File: config.mk
export PLATFORM = asap7
export DESIGN_NAME = ea_sequencer
export DESIGN_NICKNAME = d
export VERILOG_FILES = /design/src/rtl/ea_pkg.sv /design/src/rtl/ea_modrm_decode.sv /design/src/rtl/ea_sequencer.sv
export SDC_FILE = /design/constraint.sdc
export NUM_CORES = 1
export LEC_CHECK = 0
export BUFFER_PORTS_ARGS = -buffer_cell BUFx3_ASAP7_75t_R
export CAP_MARGIN = 20
export CELL_PAD_IN_SITES_DETAIL_PLACEMENT = 0
export CELL_PAD_IN_SITES_GLOBAL_PLACEMENT = 1
export CORE_ASPECT_RATIO = 0.7
export CORE_MARGIN = 1.2
export CORE_UTILIZATION = 40
export CORNER = BC
export CTS_CLUSTER_DIAMETER = 10
export CTS_CLUSTER_SIZE = 20
export DETAILED_ROUTE_END_ITERATION = 12
export PLACE_DENSITY = 0.9
export SYNTH_ARGS = -nofsm -noshare
export SYNTH_HDL_FRONTEND = slang
export SYNTH_SLANG_ARGS = --single-unit
File: constraint.sdc
# times in ps, capacitances in fF
create_clock -name clk -period 535 [get_ports clk]
set_input_delay 107 -clock clk [delete_from_list [all_inputs] [get_ports clk]]
set_output_delay 107 -clock clk [all_outputs]
set_load 5 [all_outputs]
File: src/rtl/ea_pkg.sv
// Shared types and constants for the 8088 effective-address sequencer.
// Holds the FSM states, operand-select encodings and ModR/M field constants.
package ea_pkg;

  typedef enum logic [2:0] {
    IDLE,
    FETCH_LO,
    FETCH_HI,
    CALC,
    RESP
  } state_e;

  typedef enum logic [1:0] {
    BASE_NONE = 2'd0,
    BASE_BX   = 2'd1,
    BASE_BP   = 2'd2
  } base_e;

  typedef enum logic [1:0] {
    IDX_NONE = 2'd0,
    IDX_SI   = 2'd1,
    IDX_DI   = 2'd2
  } idx_e;

  typedef enum logic [1:0] {
    DISP_0  = 2'd0,
    DISP_8  = 2'd1,
    DISP_16 = 2'd2
  } disp_e;

  localparam logic [1:0] MOD_REG   = 2'b11;
  localparam logic [2:0] RM_DIRECT = 3'b110;

  function automatic logic [15:0] sext8(input logic [7:0] b);
    return {{8{b[7]}}, b};
  endfunction

endpackage

File: src/rtl/ea_modrm_decode.sv
// Combinational ModR/M decode: picks base/index registers, displacement length
// and the default segment for one mod/rm pair.
module ea_modrm_decode
  import ea_pkg::*;
(
  input  logic [1:0] mod_i,
  input  logic [2:0] rm_i,
  output logic [1:0] base_o,
  output logic [1:0] idx_o,
  output logic [1:0] disp_len_o,
  output logic       seg_ss_o,
  output logic       reg_mode_o
);

  always_comb begin
    base_o     = BASE_NONE;
    idx_o      = IDX_NONE;
    disp_len_o = DISP_0;
    reg_mode_o = 1'b0;
    if (mod_i == MOD_REG) begin
      reg_mode_o = 1'b1;
    end else begin
      case (rm_i)
        3'b000, 3'b001, 3'b111: base_o = BASE_BX;
        3'b010, 3'b011:         base_o = BASE_BP;
        RM_DIRECT:              base_o = (mod_i != 2'b00) ? BASE_BP : BASE_NONE;
        default:                base_o = BASE_NONE;
      endcase
      case (rm_i)
        3'b000, 3'b010, 3'b100: idx_o = IDX_SI;
        3'b001, 3'b011, 3'b101: idx_o = IDX_DI;
        default:                idx_o = IDX_NONE;
      endcase
      // mod 00 with rm 110 is the direct-address form carrying a disp16
      case (mod_i)
        2'b01:   disp_len_o = DISP_8;
        2'b10:   disp_len_o = DISP_16;
        default: disp_len_o = (rm_i == RM_DIRECT) ? DISP_16 : DISP_0;
      endcase
    end
  end

  assign seg_ss_o = (base_o == BASE_BP);

endmodule

File: src/rtl/ea_sequencer.sv
// Effective-address sequencer: latches ModR/M, pulls 0-2 displacement bytes,
// adds base + index + disp and offers EA with its default segment.
module ea_sequencer
  import ea_pkg::*;
#(
  parameter int ADDR_W = 16
) (
  input  logic              clk,
  input  logic              rst_n,
  input  logic              start,
  input  logic [1:0]        mod,
  input  logic [2:0]        rm,
  input  logic              abort,
  input  logic              disp_valid,
  input  logic [7:0]        disp_data,
  output logic              disp_ready,
  input  logic [ADDR_W-1:0] bx,
  input  logic [ADDR_W-1:0] bp,
  input  logic [ADDR_W-1:0] si,
  input  logic [ADDR_W-1:0] di,
  output logic              busy,
  output logic              ea_valid,
  input  logic              ea_ready,
  output logic [ADDR_W-1:0] ea,
  output logic              seg_ss,
  output logic              reg_mode
);

  state_e            state_q, state_d;
  logic [1:0]        base_q, base_d;
  logic [1:0]        idx_q, idx_d;
  logic [1:0]        len_q, len_d;
  logic              pseg_q, pseg_d;
  logic [ADDR_W-1:0] disp_q, disp_d;
  logic [ADDR_W-1:0] ea_q, ea_d;
  logic              seg_q, seg_d;
  logic              regm_q, regm_d;

  logic [1:0]        dec_base, dec_idx, dec_len;
  logic              dec_seg, dec_regm;
  logic [ADDR_W-1:0] base_val, idx_val;

  ea_modrm_decode u_decode (
    .mod_i      (mod),
    .rm_i       (rm),
    .base_o     (dec_base),
    .idx_o      (dec_idx),
    .disp_len_o (dec_len),
    .seg_ss_o   (dec_seg),
    .reg_mode_o (dec_regm)
  );

  assign busy       = (state_q != IDLE);
  assign ea_valid   = (state_q == RESP);
  assign disp_ready = !abort && ((state_q == FETCH_LO) || (state_q == FETCH_HI));
  assign ea         = ea_q;
  assign seg_ss     = seg_q;
  assign reg_mode   = regm_q;

  always_comb begin
    base_val = '0;
    idx_val  = '0;
    case (base_q)
      BASE_BX: base_val = bx;
      BASE_BP: base_val = bp;
      default: base_val = '0;
    endcase
    case (idx_q)
      IDX_SI:  idx_val = si;
      IDX_DI:  idx_val = di;
      default: idx_val = '0;
    endcase
  end

  // abort overrides every transition and clears the result outputs
  always_comb begin
    state_d = state_q;
    base_d  = base_q;
    idx_d   = idx_q;
    len_d   = len_q;
    pseg_d  = pseg_q;
    disp_d  = disp_q;
    ea_d    = ea_q;
    seg_d   = seg_q;
    regm_d  = regm_q;
    if (abort) begin
      state_d = IDLE;
      ea_d    = '0;
      seg_d   = 1'b0;
      regm_d  = 1'b0;
    end else begin
      case (state_q)
        IDLE: begin
          if (start) begin
            base_d = dec_base;
            idx_d  = dec_idx;
            len_d  = dec_len;
            pseg_d = dec_seg;
            disp_d = '0;
            ea_d   = '0;
            seg_d  = 1'b0;
            regm_d = dec_regm;
            if (dec_regm)              state_d = RESP;
            else if (dec_len == DISP_0) state_d = CALC;
            else                        state_d = FETCH_LO;
          end
        end
        FETCH_LO: begin
          if (disp_valid) begin
            if (len_q == DISP_8) begin
              disp_d  = sext8(disp_data);
              state_d = CALC;
            end else begin
              disp_d  = {disp_q[ADDR_W-1:8], disp_data};
              state_d = FETCH_HI;
            end
          end
        end
        FETCH_HI: begin
          if (disp_valid) begin
            disp_d  = {disp_data, disp_q[7:0]};
            state_d = CALC;
          end
        end
        CALC: begin
          ea_d    = base_val + idx_val + disp_q;
          seg_d   = pseg_q;
          state_d = RESP;
        end
        RESP: begin
          if (ea_ready) state_d = IDLE;
        end
        default: state_d = IDLE;
      endcase
    end
  end

  always_ff @(posedge clk) begin
    if (!rst_n) begin
      state_q <= IDLE;
      base_q  <= BASE_NONE;
      idx_q   <= IDX_NONE;
      len_q   <= DISP_0;
      pseg_q  <= 1'b0;
      disp_q  <= '0;
      ea_q    <= '0;
      seg_q   <= 1'b0;
      regm_q  <= 1'b0;
    end else begin
      state_q <= state_d;
      base_q  <= base_d;
      idx_q   <= idx_d;
      len_q   <= len_d;
      pseg_q  <= pseg_d;
      disp_q  <= disp_d;
      ea_q    <= ea_d;
      seg_q   <= seg_d;
      regm_q  <= regm_d;
    end
  end

endmodule

==> results.sh, run 1 <==
export IMPL_drt_iter0_drc=91
export IMPL_syn_instance_count=427
export IMPL_finClkSkew_ps=2.34
export IMPL_hpwl_mm=1.01
export IMPL_grt_max_degree=25
export IMPL_area_growth_syn_to_layout_pct=19.9
export IMPL_peakVddDrop_v=0.00153
export IMPL_crit_type="flop to flop"
export IMPL_diodes=0
export IMPL_dp_cells=582
export IMPL_drive_above_1_share_pct=45.7
export IMPL_layout_setup_ws_ps=143
export IMPL_die_area_sq_um=194
export IMPL_timing_rr_start="pseg_q$_SDFFE_PN0P_"
export IMPL_start_util_pct=40.9
export IMPL_place_gp_congestion=0.574
export IMPL_hp_class="flop to flop"
export IMPL_worstPathMaxFanout=16
export IMPL_reg2reg_slack_ps=143
export IMPL_fin_setup_tns_ps=0
export IMPL_grt_util_all_layers_pct=7.43
export IMPL_pwr_share_comb_pct=33.0
export IMPL_ant_nets=0
export IMPL_n_fill_cell=683
export IMPL_grt_pass1_vias=3891
export IMPL_final_hold_viol_count=0
export IMPL_final_common_cell="BUFx3"
export IMPL_seqPwrFrac_pct=39.7
export IMPL_timing_fmax_mhz=2550
export IMPL_status="complete, no violations"
export IMPL_clk_path_buf_depth=2
export IMPL_start_kind="flop"
export IMPL_grt_util_m3_pct=14.2
export IMPL_powerDensity_nw_per_um2=5200
export IMPL_ys_warn_count=1
export IMPL_cap_violations=0
export IMPL_fp_dieW_um=16.1
export IMPL_timing_final_crit_period_ps=392
export IMPL_pwr_share_clk_pct=27.3
export IMPL_slew_violations=0
export IMPL_min_period_over_period_pct=73.2
export IMPL_cts_buffers=5
export IMPL_crit_start="pseg_q$_SDFFE_PN0P_"
export IMPL_num_vias=4043
export IMPL_crit_path_end_kind="flop"
export IMPL_synth_nets=526
export IMPL_final_cells=589
export IMPL_synth_top_flop_cell="DFFHQNx1"
export IMPL_netlist_area_sq_um=52.8
export IMPL_mostFrequentLayoutCells="BUFx3 (104), INVx1 (54), DFFHQNx1 (43)"
export IMPL_clock_root_buffer="BUFx4"
export IMPL_synth_seq_cells=43
export IMPL_min_delay_start="ea[13]$_SDFFE_PP0P_"
export IMPL_cts_num_sinks=43
export IMPL_ctsResizeCount=0
export IMPL_ios=104
export IMPL_core_area_sq_um=129
export IMPL_worstReg2RegEnd="ea[11]$_SDFFE_PP0P_"
export IMPL_cp_arrival_ps=427
export IMPL_clk_pin_slew_ps=19
export IMPL_grt_pass1_wl_mm=1.90
export IMPL_use_m2_pct=16.9
export IMPL_reg2reg_depth=11
export IMPL_busiest_layer="M2"
export IMPL_yosysUniqueCellTypes=42
export IMPL_rows=35
export IMPL_cts_tree="built"
export IMPL_cts_setup_buffers=0
export IMPL_rsz0062_at_grt="no"
export IMPL_grt_ovfl_total=0
export IMPL_pre_cts_slack_ps=137
export IMPL_insertion_delay_ps=43
export IMPL_drcViolationCount=0
export IMPL_setup_violations=0
export IMPL_p_sw_mw=0.101
export IMPL_p_int_mw=0.228
export IMPL_cts_hold_buf=0
export IMPL_power_mw=0.329
export IMPL_portBuffers=103
export IMPL_dr_pass1_iters=4
export IMPL_cellLeakagePower_nw=44.0
export IMPL_switching_share_pct=30.7
export IMPL_num_nets_final=618
export IMPL_synth_seq_area_share_pct=23.7
export IMPL_worstPathRequired_ps=571
export IMPL_tightestPinTransition_ps=112
export IMPL_ys_async_sr_fraction_pct=0
export IMPL_die_y_um=12.0
export IMPL_relSlewSlack_pct=65.1
export IMPL_crit_path_end="ea[11]$_SDFFE_PP0P_"
export IMPL_routed_wirelength_mm=1.18
export IMPL_htreeDepth=2
export IMPL_viasPerCell=6.86
export IMPL_avgSynthCellArea_sq_um=0.124
export IMPL_m4_usage_pct=2.19
export IMPL_detail_route_wl_per_cell_um=2.00
-- worst max-delay path, cell delays in order, from the launching register on --
cell and delay (ps):
DFFHQNx1 49, INVx1 15, NOR2x1 36, AO22x1 40, FAx1 86, OR3x2 41, NAND2x1 12, AO221x1 30
AND2x2 16, XNOR2x2 25, OAI22x1 10, AND2x2 19
-- kinds of logic after synthesis --
kind of cell	Yosys count	synth area share, %
buffers and inverters	76	7.95
adder cells (fa/ha/maj)	29	9.41
AND/OR/NAND/NOR	135	23.5
flip-flops	43	23.7
XOR/XNOR	25	7.68
AO/OA/AOI/OAI	119	27.7
-- through the flow --
step                util, %  hold slack (ps)  instance area (sq um)
floorplan                 -             34.3                   52.8
global placement       48.3             35.3                   62.3
detailed placement     48.3             35.6                   62.3
CTS                    49.0             35.7                   63.3
global route           49.0             36.8                   63.3
finish                 49.0             35.6                   63.3
-- metal layers --
layer	wire length, um	share of wire, %
M2	454	39
M4	85	7.2
M6	0	0
M5	80	6.8
M7	0	0
M3	557	47
-- worst min path at each step --
stage | cells after the start | slack (ps) | to
finish | 1 | 36 | ea[13]$_SDFFE_PP0P_
global placement | 1 | 35 | ea[13]$_SDFFE_PP0P_
floorplan | 1 | 34 | ea[13]$_SDFFE_PP0P_
detailed placement | 1 | 36 | ea[15]$_SDFFE_PP0P_
CTS | 1 | 36 | ea[13]$_SDFFE_PP0P_
global route | 1 | 37 | ea[13]$_SDFFE_PP0P_
-- sequential cells by signal (all words and copies together), names as in the netlist, 2 cells and up --
signal	flops
disp_q	16
ea	16
idx_q	2
len_q	2
state_q	3
-- power by group through the flow --
stage          clock (mW)  combinational, mW  sequential, mW
5_1_grt            0.0945              0.113           0.131
6_report           0.0900              0.109           0.131
3_3_place_gp            0              0.108           0.135
2_1_floorplan           0             0.0849           0.134
4_1_cts            0.0907              0.109           0.131
3_5_place_dp            0              0.109           0.135
-- layout make-up --
class / instances / area [sq um] / share of cell area (%)
clock inverter: 1 / 0.0729 / 0.115
sequential: 43 / 12.5 / 19.8
tap: 70 / 2.04 / 3.22
inverter: 57 / 2.55 / 4.03
clock buffer: 6 / 0.948 / 1.50
multi-input combinational: 308 / 36.1 / 57.0
timing repair buffer: 104 / 9.10 / 14.4
-- Yosys cell counts, types with 4 or more instances --
| cell | count | area, sq um |
|---|---|---|
| OR2x2 | 10 | 0.875 |
| BUFx2 | 13 | 0.948 |
| FAx1 | 16 | 3.27 |
| OA21x2 | 20 | 2.04 |
| AND3x1 | 21 | 1.84 |
| OAI22x1 | 15 | 2.19 |
| AND4x1 | 4 | 0.408 |
| MAJx2 | 13 | 1.71 |
| NAND2x1 | 26 | 2.27 |
| XOR2x2 | 12 | 1.92 |
| AND2x2 | 32 | 2.80 |
| XNOR2x2 | 10 | 1.60 |
| AOI21x1 | 7 | 0.816 |
| OAI21x1 | 10 | 1.17 |
| OA211x2 | 13 | 1.52 |
| AO21x1 | 11 | 0.962 |
| AOI22x1 | 6 | 0.875 |
| INVx1 | 54 | 2.36 |
| AO22x1 | 30 | 3.94 |
| DFFHQNx1 | 43 | 12.5 |
| OR3x1 | 6 | 0.525 |
| NOR2x1 | 26 | 2.27 |
Power figures use the tool's default switching activity.
==> run 2, diff against run 1 <==
Clock period 535 ps to 400 ps, I/O delays scaled along.
==> run 2 against run 1 <==
Final cell count up 0.51%; clock-buffer cell count up 2; die area unchanged; setup slack worse by 120 ps; highest routed layer unchanged; flip-flop and latch count unchanged; cell area up 1.2%; non-clock buffer count up 2; worst hold slack worse by 0.081 ps.
==> results.sh, run 2 (synthesis results as in run 1) <==
export IMPL_grt_pass1_wl_mm=1.92
export IMPL_drive_above_1_share_pct=46.0
export IMPL_fin_setup_tns_ps=0
export IMPL_pwr_share_clk_pct=34.9
export IMPL_seqPwrFrac_pct=35.5
export IMPL_ios=104
export IMPL_switching_share_pct=28.2
export IMPL_hpwl_mm=1.05
export IMPL_area_growth_syn_to_layout_pct=21.4
export IMPL_n_fill_cell=669
export IMPL_p_int_mw=0.354
export IMPL_cellLeakagePower_nw=44.9
export IMPL_grt_max_degree=25
export IMPL_ctsResizeCount=0
export IMPL_hp_class="flop to flop"
export IMPL_fp_dieW_um=16.1
export IMPL_cts_hold_buf=0
export IMPL_die_y_um=12.0
export IMPL_final_util_pct=49.6
export IMPL_min_period_over_period_pct=95.0
export IMPL_timing_final_crit_period_ps=380
export IMPL_design_area_sq_um=64.1
export IMPL_cp_arrival_ps=416
export IMPL_wl_m3_um=582
export IMPL_timing_fmax_mhz=2630
export IMPL_rows=35
export IMPL_viasPerCell=6.90
export IMPL_routed_wirelength_mm=1.21
export IMPL_p_sw_mw=0.139
export IMPL_cts_setup_buffers=0
export IMPL_finClkSkew_ps=3.42
export IMPL_wl_m4_um=95
export IMPL_slew_violations=0
export IMPL_pre_cts_slack_ps=23.9
export IMPL_drt_iter0_drc=87
export IMPL_dr_pass1_iters=3
export IMPL_setup_violations=0
export IMPL_cts_buffers=5
export IMPL_grt_util_all_layers_pct=7.56
export IMPL_power_mw=0.493
export IMPL_num_vias=4084
export IMPL_rsz0062_at_grt="no"
export IMPL_pwr_share_comb_pct=29.7
export IMPL_die_area_sq_um=194
export IMPL_final_common_cell="BUFx3"
export IMPL_worstPathRequired_ps=436
export IMPL_mostFrequentLayoutCells="BUFx3 (106), INVx1 (54), DFFHQNx1 (43)"
export IMPL_tightestPinTransition_ps=132
export IMPL_start_kind="flop"
export IMPL_powerDensity_nw_per_um2=7690
export IMPL_clock_root_buffer="BUFx4"
export IMPL_worstPathMaxFanout=16
export IMPL_crit_path_end_kind="flop"
export IMPL_cap_violations=0
export IMPL_num_nets_final=620
export IMPL_peakVddDrop_v=0.00214
export IMPL_clk_path_buf_depth=2
export IMPL_start_util_pct=40.9
export IMPL_place_gp_congestion=0.618
export IMPL_status="complete, no violations"
export IMPL_htreeDepth=2
export IMPL_grt_pass1_vias=4027
export IMPL_core_area_sq_um=129
export IMPL_layout_setup_ws_ps=20.0
export IMPL_ant_nets=0
export IMPL_placed_cell_area_sq_um=62.5
export IMPL_final_hold_viol_count=0
export IMPL_grt_ovfl_total=0
export IMPL_cts_tree="built"
export IMPL_drcViolationCount=0
export IMPL_insertion_delay_ps=44
export IMPL_portBuffers=103
export IMPL_diodes=0
export IMPL_cts_num_sinks=43
export IMPL_crit_type="flop to flop"
export IMPL_relSlewSlack_pct=58.8
export IMPL_detail_route_wl_per_cell_um=2.05
export IMPL_clk_pin_slew_ps=20
export IMPL_m2Wirelength_um=457
==> run 2: final cells by class <==
type,count,area [sq um],area share (%)
repair buffers,106,9.27,14.5
multi-input cells,308,36.1,56.3
inverters,57,2.55,3.98
clock buffers,8,1.62,2.53
flip-flops and latches,43,12.5,19.6
well taps,70,2.04,3.18
==> run 2: per-layer routing <==
metal | GRT usage, % | part of all wire (%) | vias to the layer above
M7 | 0 | 0 | -
M6 | 0 | 0 | 0
M5 | 2.89 | 6.2 | 0
M4 | 2.23 | 7.8 | 83
M3 | 15.0 | 48 | 231
M2 | 16.7 | 38 | 2163
M1 | - | - | 1607
==> run 2: worst paths after layout <==
kind | startpoint | endpoint | slack (ps) | cells after the start
hold / removal | ea[9]$_SDFFE_PP0P_ | ea[9]$_SDFFE_PP0P_ | 36 | 1
setup / recovery | idx_q[1]$_SDFFE_PN0P_ | ea[11]$_SDFFE_PP0P_ | 20 | 11
hold reg to reg | ea[9]$_SDFFE_PP0P_ | ea[9]$_SDFFE_PP0P_ | 36 | 1
setup reg to reg | idx_q[1]$_SDFFE_PN0P_ | ea[11]$_SDFFE_PP0P_ | 20 | 11
==> run 2: stage by stage <==
step	hold slack, ps	instances
4_1_cts	35.7	592
5_1_grt	37.9	592
3_3_place_gp	35.3	584
2_1_floorplan	34.3	427
3_5_place_dp	35.6	584
6_report	35.6	592
==> run 2: worst max-delay path, stage by stage (launching register included) <==
cell,delay [ps]
DFFHQNx1,42
INVx1,13
NOR2x1,34
AO22x1,36
FAx1,97
XOR2x2,47
AND2x2,16
OA21x2,16
AND2x2,15
XNOR2x2,25
OAI22x1,10
AND2x2,18
==> run 2: power groups by stage <==
| stage | Clock, mW | Combinational, mW | Sequential, mW |
|---|---|---|---|
| floorplan | 0 | 0.114 | 0.179 |
| global placement | 0 | 0.145 | 0.181 |
| detailed placement | 0 | 0.146 | 0.181 |
| CTS | 0.173 | 0.146 | 0.175 |
| global route | 0.177 | 0.152 | 0.175 |
| finish | 0.172 | 0.146 | 0.175 |
==> run 3, diff against run 2 <==
Settings changed: SETUP_SLACK_MARGIN set to 30.0.
==> run 3 against run 2 <==
Die area did not move; largest cell class unchanged; critical path type unchanged; highest routed layer unchanged; maximum frequency increased by 5.7%; combinational power up 5%; sequential power about the same.
==> results.sh, run 3 (synthesis results as in run 1) <==
export IMPL_core_area_sq_um=129
export IMPL_crit_path_end_kind="flop"
export IMPL_grt_pass1_wl_mm=1.93
export IMPL_pre_cts_slack_ps=23.9
export IMPL_powerDensity_nw_per_um2=7600
export IMPL_switching_share_pct=28.1
export IMPL_hold_ws_ps=35.6
export IMPL_crit_start="pseg_q$_SDFFE_PN0P_"
export IMPL_finClkSkew_ps=3.41
export IMPL_viasPerCell=6.79
export IMPL_fp_dieW_um=16.1
export IMPL_start_util_pct=40.9
export IMPL_timing_final_crit_period_ps=360
export IMPL_seqPwrFrac_pct=34.9
export IMPL_fin_setup_tns_ps=0
export IMPL_hpwl_mm=1.05
export IMPL_status="complete, no violations"
export IMPL_wl_m3_um=590
export IMPL_cap_violations=0
export IMPL_relSlewSlack_pct=67.0
export IMPL_insertion_delay_ps=44
export IMPL_crit_path_max_incr_delay_ps=45
export IMPL_cts_num_sinks=43
export IMPL_clk_pin_slew_ps=19
export IMPL_cts_tree="built"
export IMPL_cp_top_family="adder cells"
export IMPL_reg2reg_depth=14
export IMPL_worstPathMaxFanout=16
export IMPL_place_gp_congestion=0.618
export IMPL_cts_buffers=5
export IMPL_min_period_over_period_pct=89.9
export IMPL_die_area_sq_um=194
export IMPL_drt_iter0_drc=73
export IMPL_slew_violations=0
export IMPL_ant_nets=0
export IMPL_drcViolationCount=0
export IMPL_die_y_um=12.0
export IMPL_cts_hold_buf=0
export IMPL_timing_fmax_mhz=2780
export IMPL_routed_wirelength_mm=1.22
export IMPL_p_int_mw=0.360
export IMPL_dr_pass1_iters=4
export IMPL_top_layer="M5"
export IMPL_crit_type="flop to flop"
export IMPL_critical_path_slowest_cell="FAx1"
export IMPL_area_growth_syn_to_layout_pct=24.7
export IMPL_portBuffers=103
export IMPL_path_depth=14
export IMPL_start_kind="flop"
export IMPL_drive_above_1_share_pct=48.0
export IMPL_grt_max_degree=25
export IMPL_grt_ovfl_total=0
export IMPL_mostFrequentLayoutCells="BUFx3 (120), INVx1 (54), DFFHQNx1 (43)"
export IMPL_setup_violations=0
export IMPL_reg2reg_slack_ps=40
export IMPL_layout_setup_ws_ps=40.4
export IMPL_timing_rr_start="pseg_q$_SDFFE_PN0P_"
export IMPL_peakVddDrop_v=0.00214
export IMPL_m2Wirelength_um=465
export IMPL_crit_buf_inv=2
export IMPL_cellLeakagePower_nw=47.3
export IMPL_num_nets_final=636
export IMPL_clock_root_buffer="BUFx4"
export IMPL_pwr_share_comb_pct=30.8
export IMPL_final_common_cell="BUFx3"
export IMPL_ios=104
export IMPL_seq_area_sq_um=12.5
export IMPL_rows=35
export IMPL_crit_path_frequent_cell="MAJx2"
export IMPL_htreeDepth=2
export IMPL_diodes=0
export IMPL_final_hold_viol_count=0
export IMPL_tightestPinTransition_ps=106
export IMPL_rsz0062_at_grt="no"
export IMPL_pwr_share_clk_pct=34.3
export IMPL_worstPathRequired_ps=431
export IMPL_num_vias=4131
export IMPL_worstPathCellList="INVx1 > AND2x4 > AO22x1 > FAx1 > INVx1 > AND2x2 > FAx1 > MAJx2 > OAI21x1 > AOI22x1 > MAJx2 > MAJx2 > XOR2x2 > OAI22x1"
export IMPL_multi_input_area_sq_um=36.3
export IMPL_clk_path_buf_depth=2
export IMPL_grt_util_all_layers_pct=7.62
export IMPL_wl_m4_um=92
export IMPL_crit_path_end="ea[9]$_SDFFE_PP0P_"
export IMPL_detail_route_wl_per_cell_um=2.01
export IMPL_n_fill_cell=668
export IMPL_p_sw_mw=0.141
export IMPL_final_util_pct=51.0
export IMPL_worstReg2RegEnd="ea[9]$_SDFFE_PP0P_"
export IMPL_cp_arrival_ps=391
export IMPL_hp_class="flop to flop"
export IMPL_grt_pass1_vias=4071
run 3: changes by cell type in the layout (fill, tap and decap cells not counted), sizes merged:
| cell | before | now |
|---|---|---|
| BUF | 114 | 130 |
run 3: metal layers:
layer / global-route usage, % / vias to the layer above
M4: 2.23 / 83
M1: - / 1639
M6: 0 / 0
M3: 15.2 / 224
M7: 0 / -
M5: 2.89 / 0
M2: 16.8 / 2185
run 3: cell type report:
class	count	area share [%]
sequential	43	19.0
tap	70	3.10
timing repair buffer	122	16.4
inverter	57	3.88
multi-input combinational	308	55.1
clock buffer	8	2.46
run 3: worst min-delay path by stage:
stage	startpoint	end	slack [ps]	cells after the start
3_5_place_dp	ea[9]$_SDFFE_PP0P_	ea[9]$_SDFFE_PP0P_	36	1
4_1_cts	ea[9]$_SDFFE_PP0P_	ea[9]$_SDFFE_PP0P_	36	1
6_report	ea[9]$_SDFFE_PP0P_	ea[9]$_SDFFE_PP0P_	36	1
2_1_floorplan	ea[13]$_SDFFE_PP0P_	ea[13]$_SDFFE_PP0P_	34	1
5_1_grt	ea[15]$_SDFFE_PP0P_	ea[15]$_SDFFE_PP0P_	38	1
3_3_place_gp	ea[9]$_SDFFE_PP0P_	ea[9]$_SDFFE_PP0P_	35	1
run 3: metrics by stage:
step | power (mW) | cells | area (sq um)
2_1_floorplan | 0.293 | 427 | 52.8
3_3_place_gp | 0.326 | 584 | 62.5
3_5_place_dp | 0.327 | 584 | 62.5
4_1_cts | 0.498 | 598 | 64.7
5_1_grt | 0.513 | 608 | 65.8
6_report | 0.501 | 608 | 65.8
run 3: worst register-to-register path: stages (launching register included):
cell	delay [ps]
DFFHQNx1	44
INVx1	17
AND2x4	24
AO22x1	26
FAx1	45
INVx1	18
AND2x2	20
FAx1	20
MAJx2	28
OAI21x1	15
AOI22x1	16
MAJx2	23
MAJx2	21
XOR2x2	20
OAI22x1	10
run 3: what timing repair did:
action,4_1_cts,5_1_grt
pin swaps,4,3
resized for setup,1,3
endpoints found under the setup margin,5,8
endpoints found under the hold margin,0,0
setup buffers,6,10
run 3: power by group through the flow:
stage               clock [mW]  sequential, mW  combinational (mW)
floorplan                    0           0.179               0.114
global placement             0           0.181               0.145
detailed placement           0           0.181               0.146
CTS                      0.173           0.175               0.151
global route             0.177           0.175               0.161
finish                   0.172           0.175               0.154
